### src/rtl/hazard_pkg.sv
// Shared definitions for the hazard/stall controller and forwarding unit.
// State codes, register constants and pipeline control bundles.
package hazard_pkg;

    localparam logic ST_RUN     = 1'b0;
    localparam logic ST_MD_WAIT = 1'b1;

    localparam logic [4:0] REG_ZERO = 5'd0;

    localparam logic [1:0] FWD_NONE  = 2'b00;
    localparam logic [1:0] FWD_EXMEM = 2'b01;
    localparam logic [1:0] FWD_MEMWB = 2'b10;

    typedef struct packed {
        logic pc_write;
        logic if_id_write;
        logic if_id_flush;
        logic id_ex_write;
        logic id_ex_bubble;
        logic ex_mem_bubble;
    } hz_ctrl_t;

    localparam hz_ctrl_t CTRL_RESET = '{
        pc_write: 1'b0, if_id_write: 1'b0, if_id_flush: 1'b1,
        id_ex_write: 1'b1, id_ex_bubble: 1'b1, ex_mem_bubble: 1'b1
    };

    // Mul/div holds the front of the pipe and drains EX/MEM.
    localparam hz_ctrl_t CTRL_MD = '{
        pc_write: 1'b0, if_id_write: 1'b0, if_id_flush: 1'b0,
        id_ex_write: 1'b0, id_ex_bubble: 1'b0, ex_mem_bubble: 1'b1
    };

    localparam hz_ctrl_t CTRL_BR = '{
        pc_write: 1'b1, if_id_write: 1'b1, if_id_flush: 1'b1,
        id_ex_write: 1'b1, id_ex_bubble: 1'b1, ex_mem_bubble: 1'b0
    };

    localparam hz_ctrl_t CTRL_LU = '{
        pc_write: 1'b0, if_id_write: 1'b0, if_id_flush: 1'b0,
        id_ex_write: 1'b1, id_ex_bubble: 1'b1, ex_mem_bubble: 1'b0
    };

    localparam hz_ctrl_t CTRL_RUN = '{
        pc_write: 1'b1, if_id_write: 1'b1, if_id_flush: 1'b0,
        id_ex_write: 1'b1, id_ex_bubble: 1'b0, ex_mem_bubble: 1'b0
    };

endpackage

### src/rtl/hazard_ctrl_load_use_detect.sv
// Load-use hazard detector: a load in EX whose destination is read in ID.
// Purely combinational; $zero is never a real dependency.
module load_use_detect
    import hazard_pkg::*;
(
    input  logic [4:0] if_id_rs,
    input  logic [4:0] if_id_rt,
    input  logic       id_uses_rs,
    input  logic       id_uses_rt,
    input  logic       id_ex_memRead,
    input  logic [4:0] id_ex_rt,
    output logic       lu
);

    logic hit_rs;
    logic hit_rt;

    assign hit_rs = id_uses_rs && (id_ex_rt == if_id_rs);
    assign hit_rt = id_uses_rt && (id_ex_rt == if_id_rt);

    assign lu = id_ex_memRead && (id_ex_rt != REG_ZERO) && (hit_rs || hit_rt);

endmodule

### src/rtl/hazard_ctrl.sv
// Pipeline hazard controller: load-use stalls, branch flushes and
// mul/div occupancy, plus saturating stall/flush counters.
module hazard_ctrl
    import hazard_pkg::*;
#(
    parameter int MD_LATENCY = 4,
    parameter int CNT_W      = 16
) (
    input  logic             clk,
    input  logic             rst,
    input  logic [4:0]       if_id_rs,
    input  logic [4:0]       if_id_rt,
    input  logic             id_uses_rs,
    input  logic             id_uses_rt,
    input  logic             id_ex_memRead,
    input  logic [4:0]       id_ex_rt,
    input  logic             ex_branch_taken,
    input  logic             ex_muldiv,
    output logic             pc_write,
    output logic             if_id_write,
    output logic             if_id_flush,
    output logic             id_ex_write,
    output logic             id_ex_bubble,
    output logic             ex_mem_bubble,
    output logic             muldiv_start,
    output logic [CNT_W-1:0] stall_cnt,
    output logic [CNT_W-1:0] flush_cnt
);

    localparam logic [7:0] MD_INIT = 8'(MD_LATENCY - 1);

    logic       state;
    logic       state_nxt;
    logic [7:0] md_cnt;
    logic [7:0] md_cnt_nxt;
    logic       stall_md;
    logic       lu;
    logic       sel_md;
    logic       sel_br;
    logic       sel_lu;
    hz_ctrl_t   ctrl;

    load_use_detect u_lu (
        .if_id_rs      (if_id_rs),
        .if_id_rt      (if_id_rt),
        .id_uses_rs    (id_uses_rs),
        .id_uses_rt    (id_uses_rt),
        .id_ex_memRead (id_ex_memRead),
        .id_ex_rt      (id_ex_rt),
        .lu            (lu)
    );

    always_ff @(posedge clk) begin
        if (rst) begin
            state  <= ST_RUN;
            md_cnt <= 8'd0;
        end else begin
            state  <= state_nxt;
            md_cnt <= md_cnt_nxt;
        end
    end

    always_comb begin
        state_nxt  = state;
        md_cnt_nxt = md_cnt;
        unique case (state)
            ST_RUN: begin
                if (ex_muldiv) begin
                    state_nxt  = ST_MD_WAIT;
                    md_cnt_nxt = MD_INIT;
                end
            end
            ST_MD_WAIT: begin
                if (md_cnt != 8'd0) begin
                    md_cnt_nxt = md_cnt - 8'd1;
                end else begin
                    state_nxt = ST_RUN;
                end
            end
        endcase
    end

    always_comb begin
        muldiv_start = 1'b0;
        stall_md     = 1'b0;
        unique case (state)
            ST_RUN: begin
                muldiv_start = ex_muldiv;
                stall_md     = ex_muldiv;
            end
            ST_MD_WAIT: begin
                stall_md = (md_cnt != 8'd0);
            end
        endcase
        if (rst) begin
            muldiv_start = 1'b0;
            stall_md     = 1'b0;
        end
    end

    // Selects are made mutually exclusive so the decoder encodes priority.
    assign sel_md = !rst && stall_md;
    assign sel_br = !rst && !stall_md && ex_branch_taken;
    assign sel_lu = !rst && !stall_md && !ex_branch_taken && lu;

    always_comb begin
        ctrl = CTRL_RUN;
        unique case (1'b1)
            rst:     ctrl = CTRL_RESET;
            sel_md:  ctrl = CTRL_MD;
            sel_br:  ctrl = CTRL_BR;
            sel_lu:  ctrl = CTRL_LU;
            default: ctrl = CTRL_RUN;
        endcase
    end

    assign pc_write      = ctrl.pc_write;
    assign if_id_write   = ctrl.if_id_write;
    assign if_id_flush   = ctrl.if_id_flush;
    assign id_ex_write   = ctrl.id_ex_write;
    assign id_ex_bubble  = ctrl.id_ex_bubble;
    assign ex_mem_bubble = ctrl.ex_mem_bubble;

    always_ff @(posedge clk) begin
        if (rst) begin
            stall_cnt <= '0;
            flush_cnt <= '0;
        end else begin
            if (!ctrl.pc_write && (stall_cnt != '1)) begin
                stall_cnt <= stall_cnt + CNT_W'(1);
            end
            if (ctrl.if_id_flush && (flush_cnt != '1)) begin
                flush_cnt <= flush_cnt + CNT_W'(1);
            end
        end
    end

endmodule

### config.mk
export PLATFORM = asap7
export DESIGN_NAME = hazard_ctrl
export DESIGN_NICKNAME = d
export VERILOG_FILES = /design/src/rtl/hazard_pkg.sv /design/src/rtl/hazard_ctrl_load_use_detect.sv /design/src/rtl/hazard_ctrl.sv
export SDC_FILE = /design/constraint.sdc
export NUM_CORES = 1
export LEC_CHECK = 0
export BUFFER_PORTS_ARGS = -buffer_cell BUFx4_ASAP7_75t_R
export CAP_MARGIN = 20
export CORE_ASPECT_RATIO = 2
export CORE_UTILIZATION = 45
export CORNER = WC
export DETAILED_ROUTE_END_ITERATION = 7
export PLACE_DENSITY = 0.71
export SLEW_MARGIN = 5
export SYNTH_ARGS = -nofsm -noshare
export SYNTH_HDL_FRONTEND = slang
export SYNTH_SLANG_ARGS = --single-unit
### constraint.sdc
# times in ps, capacitances in fF
create_clock -name clk -period 650 [get_ports clk]
set_input_delay 0 -clock clk [delete_from_list [all_inputs] [get_ports clk]]
set_output_delay 0 -clock clk [all_outputs]
set_load 2 [all_outputs]
==> impl_metrics.env, run 1 <==
export IMPL_outcome="finished, final reports clean"
export IMPL_min_period_ps=510
export IMPL_dr_wl_m3_um=323
export IMPL_wirelength_um=635
export IMPL_final_common_cell="BUFx4"
export IMPL_irDropWorstVdd_uv=874
export IMPL_rsz0062_at_grt="false"
export IMPL_synth_area_um2=33.8
export IMPL_io_buffers=60
export IMPL_grt_pass1_wl_mm=1.07
export IMPL_clock_sinks=41
export IMPL_slowest_stage="DFFHQNx1"
export IMPL_synth_simple_area_share=0.342
export IMPL_cts_setup_buffers=0
export IMPL_holdPathStages=5
export IMPL_p_per_area_nw_per_um2=3030
export IMPL_yosys_top_cells_area="DFFHQNx1 35%, XNOR2x2 6.6%, AND3x1 5.7%"
export IMPL_insertion_delay_ps=81
export IMPL_cts_root_buf="BUFx4"
export IMPL_placed_area_um2=41.4
export IMPL_synth_comb_area_leader="simple AND/OR/NAND/NOR gates"
export IMPL_skew_ps=4.70
export IMPL_drt_iter0_drc=20
export IMPL_slew_headroom=0.568
export IMPL_slew_violations=0
export IMPL_crit_type="flop to flop"
export IMPL_ys_types=33
export IMPL_cts_hold_buf=4
export IMPL_num_vias=2504
export IMPL_nets=355
export IMPL_n_antenna_cell=0
export IMPL_synth_async_reset_ratio=0
export IMPL_utilization=0.578
export IMPL_viasPerCell=5.92
export IMPL_wl_per_cell_um=1.50
export IMPL_fin_tns_setup_ps=0
export IMPL_whs_ps=17.7
export IMPL_ys_warn_count=1
export IMPL_clock_fmax_ghz=1.96
export IMPL_grt_max_degree=27
export IMPL_synth_avg_cell_area_um2=0.124
export IMPL_h_tree_depth=2
export IMPL_stdcell_area_um2=42.5
export IMPL_wl_m4_um=45
export IMPL_worst_setup_path_end_kind="flop"
export IMPL_drv_cap=0
export IMPL_cts_resized=0
export IMPL_wl_m2_um=230
export IMPL_start_kind="flop"
export IMPL_synth_compound_area_share=0.146
export IMPL_die_w_um=8.13
export IMPL_core_area_um2=73.5
export IMPL_drc=0
export IMPL_crit_arrival_ps=575
export IMPL_ys_seq_area_frac=0.354
export IMPL_crit_path_max_fanout=21
export IMPL_setup_viol=0
export IMPL_cts_path_max_buffers=2
export IMPL_fin_crit_sh=0.784
export IMPL_drive_above_1_share=0.405
export IMPL_slowest_delay_ps=103
export IMPL_crit_chain="OR5x1 -> OR4x1 -> OA22x2 -> AO21x2 -> XNOR2x2 -> AND2x2"
export IMPL_required_ps=715
export IMPL_grt_overflow_total=0
export IMPL_rr_worst_depth=6
export IMPL_gp_congestion=0.490
export IMPL_leakagePower_nw=585
export IMPL_worst_slew_pin_slew_ps=138
export IMPL_ant_nets=0
export IMPL_ios=61
export IMPL_die_h_um=14.3
export IMPL_hold_viol=0
export IMPL_cts_buffers=5
export IMPL_synth_top_area_share=0.354
export IMPL_num_fill_cells=427
export IMPL_cts_tree="built"
export IMPL_hp_class="primary input to flop"
export IMPL_dr_pass1_iters=2
export IMPL_syn_inst=273
export IMPL_synthXorXnorAreaFrac=0.0665
export IMPL_dp_hpwl_um=501
export IMPL_die_area_um2=116
export IMPL_ys_seq_elements=41
export IMPL_initial_core_util=0.460
export IMPL_ys_flop_type="DFFHQNx1"
export IMPL_clk_pin_slew_ps=34
export IMPL_top_layer_used="M5"
export IMPL_pre_cts_ws_ps=142
export IMPL_yosysTopAreaCell="DFFHQNx1"
export IMPL_final_cell_mix="65 x BUFx4, 43 x INVx1, 41 x DFFHQNx1, 22 x AND3x1, 21 x NAND2x1"
export IMPL_num_rows=45
export IMPL_synthAdderAreaFrac=0
export IMPL_grt_pass1_vias=2460
export IMPL_synth_fp_nets=295
export IMPL_worst_slack_ps=140
export IMPL_area_growth_pct=25.7
export IMPL_grt_usage=0.0704
layer usage:
metal | vias up | track usage
M7 | - | 0
M6 | 0 | 0
M5 | 0 | 0.0303
M4 | 37 | 0.0295
M3 | 111 | 0.148
M2 | 1314 | 0.135
M1 | 1042 | -
path summary, 6_finish.rpt:
check | start | end | slack [ps]
setup / recovery | stall_cnt[0] | stall_cnt[0] | 140
setup reg to reg | stall_cnt[0] | stall_cnt[0] | 140
hold reg to reg | stall_cnt[15] | stall_cnt[15] | 86
hold / removal | rst | stall_cnt[6] | 18
cells by family after synthesis:
| group | after synthesis |
|---|---|
| buffers and inverters | 55 |
| flip-flops | 41 |
| AO/OA/AOI/OAI | 42 |
| XOR/XNOR | 14 |
| AND/OR/NAND/NOR | 121 |
cell type report:
cell class / instances / area, um2 / area share
Clock buffer: 6 / 0.714 / 0.0168
Clock inverter: 1 / 0.0729 / 0.00172
Inverter: 43 / 1.88 / 0.0443
Multi-Input combinational cell: 177 / 18.7 / 0.441
Sequential cell: 41 / 12.0 / 0.282
Tap cell: 90 / 2.62 / 0.0618
Timing Repair Buffer: 65 / 6.49 / 0.153
flip-flops by register name (all words and copies together), names as in the netlist:
register / count
flush_cnt: 16
state: 1
md_cnt: 8
stall_cnt: 16
per-stage QoR:
stage	cells	power, mW
2_1_floorplan	273	0.0893
3_3_place_gp	412	0.0954
6_report	423	0.129
4_1_cts	423	0.129
5_1_grt	423	0.132
3_5_place_dp	412	0.0958
where the power goes:
group	total, mW	leakage, nW	switching [mW]	internal, mW
clock network	0.0347	13.6	0.0183	0.0164
logic	0.0290	466	0.0130	0.0155
registers	0.0648	106	0.00288	0.0618
synthesized netlist by cell type (4+ instances only):
cell type / instances
BUFx6f: 4
INVx1: 43
OR2x2: 10
XNOR2x2: 14
OR4x1: 10
DFFHQNx1: 41
AND4x1: 5
AOI21x1: 9
AND2x2: 9
NAND2x1: 21
AO21x1: 11
OR5x1: 6
NOR2x1: 10
OR3x1: 12
OA21x2: 9
AND3x2: 9
BUFx2: 7
AND3x1: 22
critical path: cells and delay by family, from the launching register on:
kind / cells / cell delay (ps)
flops: 1 / 103
simple gates: 3 / 197
xor+xnor: 1 / 60
compound gates: 2 / 129
(Power assumes the default switching activity.)
==> inputs of run 2 (changes only) <==
- clock period: 650 -> 520 ps (I/O delays scaled with it)
==> impl_metrics.env, run 2 (same netlist as run 1, synthesis figures left out) <==
export IMPL_worst_slew_pin_slew_ps=181
export IMPL_hold_viol=0
export IMPL_grt_pass1_vias=2551
export IMPL_start_kind="flop"
export IMPL_num_fill_cells=433
export IMPL_clock_sinks=41
export IMPL_skew_ps=5.60
export IMPL_gp_congestion=0.490
export IMPL_rr_worst_depth=6
export IMPL_r2r_end="stall_cnt[0]"
export IMPL_rsz0062_at_grt="false"
export IMPL_h_tree_depth=2
export IMPL_num_rows=45
export IMPL_crit_arrival_ps=568
export IMPL_fin_tns_setup_ps=0
export IMPL_die_h_um=14.3
export IMPL_leakagePower_nw=604
export IMPL_n_antenna_cell=0
export IMPL_viasPerCell=5.89
export IMPL_nets=364
export IMPL_top_regs="flush_cnt (16), stall_cnt (16), md_cnt (8)"
export IMPL_ant_nets=0
export IMPL_critPathLaunch="stall_cnt[1]"
export IMPL_clock_fmax_ghz=2.00
export IMPL_grt_usage=0.0723
export IMPL_stdcell_area_um2=43.5
export IMPL_pre_cts_ws_ps=16.6
export IMPL_die_w_um=8.13
export IMPL_cts_root_buf="BUFx4"
export IMPL_crit_type="flop to flop"
export IMPL_setup_viol=0
export IMPL_drv_cap=0
export IMPL_area_growth_pct=28.7
export IMPL_required_ps=587
export IMPL_die_area_um2=116
export IMPL_io_buffers=60
export IMPL_clk_pin_slew_ps=39
export IMPL_wl_per_cell_um=1.51
export IMPL_hp_class="primary input to flop"
export IMPL_fin_cells=433
export IMPL_worst_setup_path_end_kind="flop"
export IMPL_multi_input_area_um2=18.7
export IMPL_p_per_area_nw_per_um2=4020
export IMPL_placed_area_um2=42.0
export IMPL_worst_slack_ps=19.0
export IMPL_reg2reg_setup_slack_ps=19
export IMPL_seqCellArea_um2=12.0
export IMPL_core_area_um2=73.5
export IMPL_slew_headroom=0.435
export IMPL_crit_path_max_fanout=21
export IMPL_min_to="stall_cnt[9]"
export IMPL_grt_overflow_total=0
export IMPL_final_common_cell="BUFx4"
export IMPL_slew_violations=0
export IMPL_cts_tree="built"
export IMPL_drive_above_1_share=0.423
export IMPL_min_delay_start="rst"
export IMPL_ios=61
export IMPL_fin_crit_sh=0.963
export IMPL_wl_m4_um=44
export IMPL_dp_hpwl_um=509
export IMPL_irDropWorstVdd_uv=2160
export IMPL_insertion_delay_ps=82
export IMPL_wirelength_um=653
export IMPL_totalPowerFinal_mw=0.175
export IMPL_cts_path_max_buffers=2
export IMPL_holdPathStages=5
export IMPL_grt_pass1_wl_mm=1.11
export IMPL_num_vias=2551
export IMPL_drc=0
export IMPL_final_cell_mix="65 x BUFx4, 43 x INVx1, 41 x DFFHQNx1, 22 x AND3x1, 21 x NAND2x1"
export IMPL_drt_iter0_drc=78
export IMPL_initial_core_util=0.460
export IMPL_wl_m2_um=231
export IMPL_cts_buffers=5
export IMPL_min_period_ps=501
export IMPL_grt_max_degree=22
export IMPL_dr_pass1_iters=2
export IMPL_place_inst=421
export IMPL_outcome="finished, final reports clean"
export IMPL_top_layer_used="M5"
export IMPL_dr_wl_m3_um=349
export IMPL_rr_startpoint="stall_cnt[1]"
==> run 2: cell types whose count changed in the layout (fill, tap and decap cells not counted) <==
| cell | delta |
|---|---|
| BUFx10 | -1 |
| INVx5 | +1 |
| BUFx24 | +1 |
| BUFx3 | +1 |
| BUFx2 | +8 |
==> run 2: per-stage QoR <==
| step | util | hold WS (ps) |
|---|---|---|
| floorplan | - | 25.8 |
| global placement | 0.572 | 48.2 |
| detailed placement | 0.572 | 49.3 |
| CTS | 0.591 | 13.2 |
| global route | 0.591 | 18.4 |
| finish | 0.591 | 17.0 |
==> run 2: where the power goes <==
group	internal [mW]	total, mW	switching [mW]
combinational	0.0205	0.0392	0.0182
clock	0.0303	0.0565	0.0262
sequential	0.0770	0.0792	0.00202
==> run 2: how the worst max path moves through the flow <==
stage              endpoint  slack [ps]  cells past startpoint
2_1_floorplan  flush_cnt[4]          43                      7
3_3_place_gp   stall_cnt[0]          24                      6
3_5_place_dp   stall_cnt[0]          17                      6
4_1_cts        stall_cnt[0]          18                      6
5_1_grt        stall_cnt[0]           1                      6
6_report       stall_cnt[0]          19                      6
==> run 2: metal layers <==
metal  up-vias  GRT usage
M1        1061          -
M2        1346      0.144
M3         109      0.155
M4          35     0.0256
M5           0     0.0250
M6           0          0
M7           -          0
==> run 2: final cells by class <==
cell class                      count  area share
Clock buffer                        6      0.0218
Clock inverter                      2     0.00403
Inverter                           43      0.0433
Multi-Input combinational cell    177       0.431
Sequential cell                    41       0.275
Tap cell                           90      0.0604
Timing Repair Buffer               74       0.165
==> run 2: worst max-delay path, stage by stage (launching register included) <==
cell and delay (ps):
DFFHQNx1 97, OR5x1 87, OR4x1 83, OA22x2 48
AO21x2 82, XNOR2x2 59, AND2x2 29
==> run 2: timing repair <==
item                      CTS  global route
hold buffers                4             0
resized for setup           0             0
hold endpoints to repair   10             0
setup buffers               0             0
==> inputs of run 3 (changes only) <==
==> constraint.sdc (replaced) <==
# times in ps, capacitances in fF
create_clock -name clk -period 520 [get_ports clk]
set_input_delay 52 -clock clk [delete_from_list [all_inputs] [get_ports clk]]
set_output_delay 52 -clock clk [all_outputs]
set_load 2 [all_outputs]
==> impl_metrics.env, run 3 (same netlist as run 1, synthesis figures left out) <==
export IMPL_outcome="finished, final reports clean"
export IMPL_p_per_area_nw_per_um2=4210
export IMPL_fin_crit_sh=0.963
export IMPL_cts_path_max_buffers=2
export IMPL_num_fill_cells=416
export IMPL_core_area_um2=73.5
export IMPL_leakagePower_nw=612
export IMPL_nets=365
export IMPL_utilization=0.595
export IMPL_die_h_um=14.3
export IMPL_clk_pin_slew_ps=37
export IMPL_wirelength_um=646
export IMPL_cts_root_buf="BUFx4"
export IMPL_grt_max_degree=22
export IMPL_drv_cap=0
export IMPL_irDropWorstVdd_uv=1500
export IMPL_required_ps=586
export IMPL_stdcell_area_um2=43.8
export IMPL_drive_above_1_share=0.424
export IMPL_cts_resized=0
export IMPL_h_tree_depth=2
export IMPL_worst_setup_path_end_kind="flop"
export IMPL_fin_tns_setup_ps=0
export IMPL_n_antenna_cell=0
export IMPL_grt_pass1_vias=2530
export IMPL_worst_slew_pin_slew_ps=133
export IMPL_cts_tree="built"
export IMPL_hold_viol=0
export IMPL_drc=0
export IMPL_gp_congestion=0.490
export IMPL_start_kind="flop"
export IMPL_num_vias=2532
export IMPL_dr_pass1_iters=2
export IMPL_cts_buffers=5
export IMPL_viasPerCell=5.83
export IMPL_grt_usage=0.0692
export IMPL_slew_headroom=0.585
export IMPL_die_area_um2=116
export IMPL_final_cell_mix="65 x BUFx4, 43 x INVx1, 41 x DFFHQNx1, 22 x AND3x1, 21 x NAND2x1"
export IMPL_rsz0062_at_grt="false"
export IMPL_ios=61
export IMPL_drt_iter0_drc=6
export IMPL_ant_nets=0
export IMPL_clock_sinks=41
export IMPL_die_w_um=8.13
export IMPL_initial_core_util=0.460
export IMPL_cts_hold_buf=0
export IMPL_insertion_delay_ps=82
export IMPL_setup_viol=0
export IMPL_skew_ps=5.33
export IMPL_slew_violations=0
export IMPL_clock_fmax_ghz=2.00
export IMPL_placed_area_um2=42.1
export IMPL_grt_overflow_total=0
export IMPL_crit_path_max_fanout=21
export IMPL_top_regs="flush_cnt (16), stall_cnt (16), md_cnt (8)"
export IMPL_final_common_cell="BUFx4"
export IMPL_wl_per_cell_um=1.49
export IMPL_area_growth_pct=29.6
export IMPL_dp_hpwl_um=511
export IMPL_min_period_ps=501
export IMPL_io_buffers=60
export IMPL_crit_arrival_ps=567
export IMPL_hp_class="primary input to flop"
export IMPL_num_rows=45
export IMPL_crit_type="flop to flop"
export IMPL_grt_pass1_wl_mm=1.06
[run 3: cell count changes in the layout (fill, tap and decap cells not counted)]
cell    previous run  this run
BUFx10             0         2
BUFx2             13        15
BUFx3              1         0
INVx3              1         0
INVx5              1         0
[run 3: final timing paths]
path,start,endpoint,slack (ps),depth (start not counted)
setup / recovery,stall_cnt[1],stall_cnt[0],19,6
hold / removal,rst,md_cnt[5],8,2
setup reg to reg,stall_cnt[1],stall_cnt[0],19,6
hold reg to reg,stall_cnt[15],stall_cnt[15],87,1
[run 3: worst max-delay path, stage by stage, from the launching register on]
cell	delay (ps)
DFFHQNx1	94
OR5x1	88
OR4x1	83
OA22x2	48
AO21x2	82
XNOR2x2	59
AND2x2	29
[run 3: power breakdown]
| part | internal, mW | switching, mW | leakage, nW |
|---|---|---|---|
| registers | 0.0771 | 0.00169 | 106 |
| logic | 0.0208 | 0.0184 | 479 |
| clock network | 0.0412 | 0.0244 | 26.6 |
[run 3: routing by layer]
metal  track usage  share of wire  routed length [um]  vias to the layer above
M7               0              0                   0                        -
M4          0.0242          0.067                  43                       36
M3           0.145           0.52                 333                      113
M2           0.135           0.36                 233                     1320
M6               0              0                   0                        0
M1               -              -                   -                     1063
M5          0.0318          0.054                  35                        0
[run 3: cell type report]
cell class,instances,area (um2),share of cell area
clock buffer,8,1.36,0.0310
inverter,43,1.88,0.0430
multi-input combinational,177,18.7,0.428
sequential,41,12.0,0.273
tap,90,2.62,0.0600
timing repair buffer,75,7.22,0.165
[run 3: metrics by stage]
stage / total power, mW / setup WS [ps] / instances / hold slack, ps
2_1_floorplan: 0.111 / 43.0 / 273 / 77.8
5_1_grt: 0.189 / 8.46 / 434 / 5.56
4_1_cts: 0.185 / 16.0 / 433 / 8.18
3_5_place_dp: 0.121 / 18.5 / 422 / 86.0
6_report: 0.184 / 19.1 / 434 / 7.52
3_3_place_gp: 0.121 / 24.1 / 422 / 84.8
[run 3: what timing repair did]
action	CTS	global route
pin swaps	1	0
setup buffers	3	1
endpoints found under the setup margin	2	2
